<file path="config.mk">
export PLATFORM = asap7
export DESIGN_NAME = msd_seq_mac
export DESIGN_NICKNAME = d
export VERILOG_FILES = /design/src/rtl/msd_seq_mac.sv
export SDC_FILE = /design/constraint.sdc
export NUM_CORES = 2
export LEC_CHECK = 0
export BUFFER_PORTS_ARGS = -buffer_cell BUFx3_ASAP7_75t_R
export CAP_MARGIN = 20
export CORE_UTILIZATION = 64
export CORNER = BC
export CTS_CLUSTER_DIAMETER = 15
export DETAILED_ROUTE_END_ITERATION = 12
export HOLD_SLACK_MARGIN = 2.0
export PLACE_DENSITY = 0.93
export SYNTH_ARGS = -nofsm -noshare
export SYNTH_HDL_FRONTEND = slang
export SYNTH_SLANG_ARGS = --single-unit
</file>
<file path="constraint.sdc">
# times in ps, capacitances in fF
create_clock -name clk_i -period 570 [get_ports clk_i]
set_clock_uncertainty 15 [all_clocks]
set_input_delay 85.5 -clock clk_i [delete_from_list [all_inputs] [get_ports clk_i]]
set_output_delay 85.5 -clock clk_i [all_outputs]
set_load 5 [all_outputs]
</file>
<file path="src/rtl/msd_seq_mac.sv">
// Iterative MSD signed-digit multiply/multiply-accumulate: D multiplier digits per CALC cycle, carry-free redundant accumulator.
// Optional MSD_CONV_EN adds a CONV cycle and a two's-complement result_bin_o port.
module msd_seq_mac #(
  parameter int X = 33,
  parameter int Y = 33,
  parameter int D = 4,
  parameter int G = 4
) (
  input  logic                 clk_i,
  input  logic                 rst_i,
  input  logic                 in_valid_i,
  output logic                 in_ready_o,
  input  logic [2*X-1:0]       in1_i,
  input  logic [2*Y-1:0]       in2_i,
  input  logic                 acc_en_i,
  input  logic                 neg_en_i,
  output logic                 out_valid_o,
  input  logic                 out_ready_i,
  output logic [2*(X+Y+G)-1:0] result_o
`ifdef MSD_CONV_EN
  ,
  output logic [X+Y+G:0]       result_bin_o
`endif
);

  localparam int W  = X + Y + G;
  localparam int N  = (Y + D - 1) / D;
  localparam int MP = N * D;
  localparam int CW = $clog2(N + 1);
  localparam logic [2*W-1:0]  ZW = {W{2'b10}};
  localparam logic [2*MP-1:0] ZM = {MP{2'b10}};

  typedef enum logic [1:0] {S_IDLE, S_CALC, S_CONV, S_DONE} state_t;

  function automatic logic dp(input logic [1:0] c);
    return c[1] & c[0];
  endfunction

  function automatic logic dn(input logic [1:0] c);
    return ~c[1] & c[0];
  endfunction

  function automatic logic [1:0] enc(input logic p, input logic n);
    return p ? 2'b11 : (n ? 2'b01 : 2'b10);
  endfunction

  function automatic logic [1:0] dmul(input logic [1:0] a, input logic [1:0] b);
    return enc((dp(a) & dp(b)) | (dn(a) & dn(b)), (dp(a) & dn(b)) | (dn(a) & dp(b)));
  endfunction

  // Radix-2 carry-free SD add: the transfer out of digit i is chosen from the
  // signs of digit i-1 so that interim + incoming transfer stays in {-1,0,+1}.
  // The transfer out of the top digit is dropped, giving modulo-2^W wrap.
  function automatic logic [2*W-1:0] sd_add(input logic [2*W-1:0] a, input logic [2*W-1:0] b);
    logic [W-1:0]   tp, tn, wp, wn;
    logic           nprev;
    int             s, z;
    logic [2*W-1:0] r;
    tp = '0; tn = '0; wp = '0; wn = '0; nprev = 1'b1; r = ZW;
    for (int i = 0; i < W; i++) begin
      s = int'(dp(a[2*i+:2])) + int'(dp(b[2*i+:2])) - int'(dn(a[2*i+:2])) - int'(dn(b[2*i+:2]));
      if (s == 2) begin
        if (i < W-1) tp[i+1] = 1'b1;
      end else if (s == -2) begin
        if (i < W-1) tn[i+1] = 1'b1;
      end else if (s == 1) begin
        if (nprev) begin
          if (i < W-1) tp[i+1] = 1'b1;
          wn[i] = 1'b1;
        end else wp[i] = 1'b1;
      end else if (s == -1) begin
        if (nprev) wn[i] = 1'b1;
        else begin
          if (i < W-1) tn[i+1] = 1'b1;
          wp[i] = 1'b1;
        end
      end
      nprev = !dn(a[2*i+:2]) && !dn(b[2*i+:2]);
    end
    for (int i = 0; i < W; i++) begin
      z = int'(wp[i]) - int'(wn[i]) + int'(tp[i]) - int'(tn[i]);
      r[2*i+:2] = enc(z > 0, z < 0);
    end
    return r;
  endfunction

  state_t          state_q;
  logic [CW-1:0]   cnt_q;
  logic [2*W-1:0]  acc_q, pp_q, mc_q;
  logic [2*MP-1:0] mp_q;
  logic            out_valid_q;
  logic [2*W-1:0]  acc_d, pp_d, pj, mc_init_d, mc_sh_d;
  logic [2*MP-1:0] mp_init_d, mp_sh_d;
  logic            accept;

  assign in_ready_o  = (state_q == S_IDLE) || (state_q == S_DONE && out_ready_i);
  assign accept      = in_valid_i && in_ready_o;
  assign out_valid_o = out_valid_q;
  assign result_o    = acc_q;

  // Multiplicand is stored pre-negated and shifted left D digits per cycle;
  // multiplier shifts right so its low D digits always select the next group.
  always_comb begin
    mc_init_d = ZW;
    for (int i = 0; i < X; i++)
      mc_init_d[2*i+:2] = neg_en_i ? enc(dn(in1_i[2*i+:2]), dp(in1_i[2*i+:2]))
                                   : enc(dp(in1_i[2*i+:2]), dn(in1_i[2*i+:2]));
    mp_init_d = ZM;
    for (int i = 0; i < Y; i++) mp_init_d[2*i+:2] = in2_i[2*i+:2];
    mc_sh_d = ZW;
    for (int i = D; i < W; i++) mc_sh_d[2*i+:2] = mc_q[2*(i-D)+:2];
    mp_sh_d = ZM;
    for (int i = 0; i < MP - D; i++) mp_sh_d[2*i+:2] = mp_q[2*(i+D)+:2];
    pp_d = ZW;
    pj   = ZW;
    for (int j = 0; j < D; j++) begin
      pj = ZW;
      for (int i = j; i < W; i++) pj[2*i+:2] = dmul(mc_q[2*(i-j)+:2], mp_q[2*j+:2]);
      pp_d = (j == 0) ? pj : sd_add(pp_d, pj);
    end
    acc_d = sd_add(acc_q, pp_q);
  end

`ifdef MSD_CONV_EN
  logic [W-1:0] acc_p, acc_n;
  logic [W:0]   bin_q, bin_d;
  always_comb begin
    acc_p = '0;
    acc_n = '0;
    for (int i = 0; i < W; i++) begin
      acc_p[i] = dp(acc_q[2*i+:2]);
      acc_n[i] = dn(acc_q[2*i+:2]);
    end
    bin_d = {1'b0, acc_p} - {1'b0, acc_n};
  end
  assign result_bin_o = bin_q;
`endif

  // The group sum formed in cycle k is folded into acc in cycle k+1, so CALC
  // runs N+1 cycles and keeps the two adder chains in separate stages.
  always_ff @(posedge clk_i) begin
    if (rst_i) begin
      state_q     <= S_IDLE;
      cnt_q       <= '0;
      acc_q       <= ZW;
      pp_q        <= ZW;
      mc_q        <= ZW;
      mp_q        <= ZM;
      out_valid_q <= 1'b0;
`ifdef MSD_CONV_EN
      bin_q       <= '0;
`endif
    end else begin
      case (state_q)
        S_CALC: begin
          acc_q <= acc_d;
          pp_q  <= pp_d;
          mc_q  <= mc_sh_d;
          mp_q  <= mp_sh_d;
          cnt_q <= cnt_q + CW'(1);
          if (cnt_q == CW'(N)) begin
`ifdef MSD_CONV_EN
            state_q     <= S_CONV;
`else
            state_q     <= S_DONE;
            out_valid_q <= 1'b1;
`endif
          end
        end
`ifdef MSD_CONV_EN
        S_CONV: begin
          bin_q       <= bin_d;
          state_q     <= S_DONE;
          out_valid_q <= 1'b1;
        end
`endif
        S_DONE: begin
          if (out_ready_i) begin
            state_q     <= S_IDLE;
            out_valid_q <= 1'b0;
          end
        end
        default: ;
      endcase
      if (accept) begin
        state_q     <= S_CALC;
        cnt_q       <= '0;
        acc_q       <= acc_en_i ? acc_q : ZW;
        pp_q        <= ZW;
        mc_q        <= mc_init_d;
        mp_q        <= mp_init_d;
        out_valid_q <= 1'b0;
      end
    end
  end

endmodule

</file>
==> results.py <==
metrics = {
    "sta": {
        "period_share_pct": 91.59,
        "setup_tns_ps": 0,
        "tightestPinTransition_ps": 274.0,
        "post-route-min-period_ps": 522.1,
        "finalSetupViolCount": 0,
        "rsz0062_at_grt": "false",
        "max_freq_ghz": 1.915,
        "drv_slew": 0,
        "relSlewSlack_pct": 14.39,
        "hold_violations": 0,
        "fin_ws_ps": 47.94,
    },
    "placement": {
        "dp_slack_ps": 55.72,
        "hpwl_um": 17360,
        "place_inst": 8615,
        "place.gp.congestion": 0.6345,
        "portBuffers": 279,
    },
    "clock_network": {
        "cts_max_level": 1,
        "clk_pin_slew_ps": 18,
        "cts_root_buf": "BUFx8",
        "cts_tree": "built",
        "cts_resized": 0,
        "cts_sinks": 490,
        "cts-buffers-inserted": 31,
        "worst_skew_pair.late_latency_ps": 93,
        "cts_buffer_depth": 3,
    },
    "yosys": {
        "yosys.area_share.xor_xnor_pct": 18.36,
        "synth_warnings": 1,
        "synthesis.nets": 8490,
        "ys_types": 53,
        "synth_area_per_cell_sq_um": 0.1169,
        "synth_compound_area_share_pct": 30.53,
        "syn-instance-count": 8352,
        "ys.flop_type": "DFFHQNx1",
        "synth-adder-area-share_pct": 1.061,
        "syn_area_sq_um": 976.7,
        "ys_async_sr_fraction_pct": 0,
        "synth-simple-area-share_pct": 29.32,
        "ys_ff_latch": 490,
        "synth_seq_area_share_pct": 14.63,
        "synth_comb_area_leader": "compound AO/OA/AOI/OAI gates",
    },
    "run_status": {
        "outcome": "finished clean",
    },
    "cells_and_area": {
        "area_growth_pct": 2.708,
        "multi_input_area_sq_um": 774.5,
        "drive_above_1_share_pct": 42.19,
        "fin_nets": 8473,
        "n_antenna_cell": 0,
        "fillers": 6857,
        "fin_cells": 8720,
        "seqCellArea_sq_um": 143.1,
    },
    "die": {
        "initial_utilization_pct": 64.43,
        "ios": 280,
        "placementRows": 144,
        "die_area_sq_um": 1686,
        "core_area_sq_um": 1516,
        "die_x_um": 41.07,
        "fp.dieH_um": 41.07,
    },
    "run": {
        "max-cap-violations": 0,
    },
    "critical_path": {
        "crit_arrival_ps": 580,
        "path_class": "reg2reg",
        "endpoint_kind": "register",
        "critPathRequiredTime_ps": 628,
        "startpoint_type": "register",
        "cp_max_fo": 26,
    },
    "global_routing": {
        "grt_pass1_vias": 69456,
        "track_usage_pct": 15.36,
        "grt_first_pass_wirelength_um": 35030,
        "grt_overflow": 0,
        "grt_max_degree": 101,
    },
    "route": {
        "avgViaCountPerCell": 9.024,
        "drt_iter0_markers": 2430,
        "wl_per_cell_um": 2.613,
        "wl_m2_um": 7823,
        "antenna_left": 0,
        "finalWirelength_um": 22790,
        "dr_total_vias": 78686,
        "wl_m4_um": 3725,
        "dr.pass1.iters": 5,
        "drc_errors": 0,
        "dr_wl_m3_um": 10640,
    },
    "power_and_ir_drop": {
        "p_leak_nw": 771.9,
        "p_per_area_nw_per_um2": 4783,
        "peakVddDrop_v": 0.003942,
    },
    "hold_path": {
        "min_path_type": "in2reg",
    },
}
[routing by layer]
| layer | part of all wire (%) | track usage [%] |
|---|---|---|
| M7 | 0 | 0 |
| M6 | 0.066 | 0 |
| M2 | 34 | 36.96 |
| M3 | 47 | 30.31 |
| M4 | 16 | 5.097 |
| M5 | 2.5 | 2.345 |
[where the power goes]
group	leakage [nW]	switching, W	internal, W	total [W]
clock network	12.7	0.000572	0.000574	0.00115
logic	687	0.00101	0.00107	0.00208
registers	72.1	0.000158	0.00141	0.00157
total	772	0.00175	0.00305	0.00480
[path summary, 6_finish.rpt]
check             cells past startpoint  slack (ps)         to  startpoint
setup / recovery                     16          48   pp_q[24]     mp_q[3]
hold / removal                        4          12   mc_q[51]   in1_i[50]
setup reg to reg                     16          48   pp_q[24]     mp_q[3]
hold reg to reg                       1          24  pp_q[138]   pp_q[138]
[final cells by class]
class                   instances  area share (%)
clock inverters                18          0.3750
flip-flops and latches        490           14.26
multi-input cells            6866           77.21
clock buffers                  39           1.071
inverters                     525           2.293
repair buffers                421           3.741
well taps                     361           1.049
[stage by stage]
step / cell area [sq um] / hold WS, ps / total power (W) / utilization [%]
after global routing: 1003 / 6.180 / 0.004899 / 66.18
final: 1003 / 12.02 / 0.004798 / 66.18
after floorplan: 976.7 / 21.61 / 0.003428 / -
after CTS: 1003 / 2.017 / 0.004771 / 66.18
after global placement: 985.2 / 22.98 / 0.003621 / 64.99
after detailed placement: 985.2 / 23.41 / 0.003656 / 64.99
[registers in the layout (all words and copies together) (netlist names)]
name	cells
result_o	140
state_q	2
cnt_q	4
mc_q	139
pp_q	139
mp_q	66
[synthesized netlist by cell type, types with 115 or more instances]
cell type	n	area (sq um)
AOI21x1	115	13.41
AO21x1	690	60.36
XOR2x2	330	52.93
OAI21x1	137	15.98
OA211x2	227	26.48
BUFx2	421	30.69
OR2x2	403	35.25
AO221x1	190	27.70
INVx1	524	22.92
AND4x1	129	13.17
NAND2x1	564	49.34
AND3x1	293	25.63
XNOR2x2	762	122.2
OA21x2	526	53.68
OR3x1	391	34.20
AND2x2	515	45.05
AO32x1	197	22.98
DFFHQNx1	490	142.9
NOR2x1	653	57.12
[cell usage in the layout, fill, tap and decap left out, types with 197 or more instances in the layout]
cell type / n
BUFx3: 349
AO21x1: 688
XNOR2x2: 762
OR2x2: 403
DFFHQNx1: 482
XOR2x2: 330
NAND2x1: 562
NOR2x1: 653
AND2x2: 514
INVx1: 523
AND3x1: 293
OA21x2: 526
OA211x2: 227
AO32x1: 197
OR3x1: 391
[what timing repair did]
| action | in CTS | in global routing |
|---|---|---|
| setup buffers | 0 | 0 |
| hold buffers | 48 | 0 |
| hold endpoints to repair | 49 | 0 |
[critical path, stage by stage, from the launching register on]
cell,delay (ps)
DFFHQNx3,73
BUFx6f,32
BUFx3,30
XOR2x2,28
AO32x1,31
AOI211x1,18
OR3x1,25
AO21x1,32
NAND3x1,25
AOI211x1,29
AOI221x1,28
AO21x1,28
AND4x1,26
AO221x1,16
AO21x1,16
XNOR2x2,27
OAI22x1,10
[cells by family (layout without fill, tap and decap cells)]
logic type	Yosys count	in the layout
AO/OA/AOI/OAI	2533	2533
XOR/XNOR	1116	1116
adder cells (fa/ha/maj)	79	79
buffers and inverters	996	1003
flip-flops	490	490
AND/OR/NAND/NOR	3138	3138
Note: power is estimated with default switching activity, not from simulation.
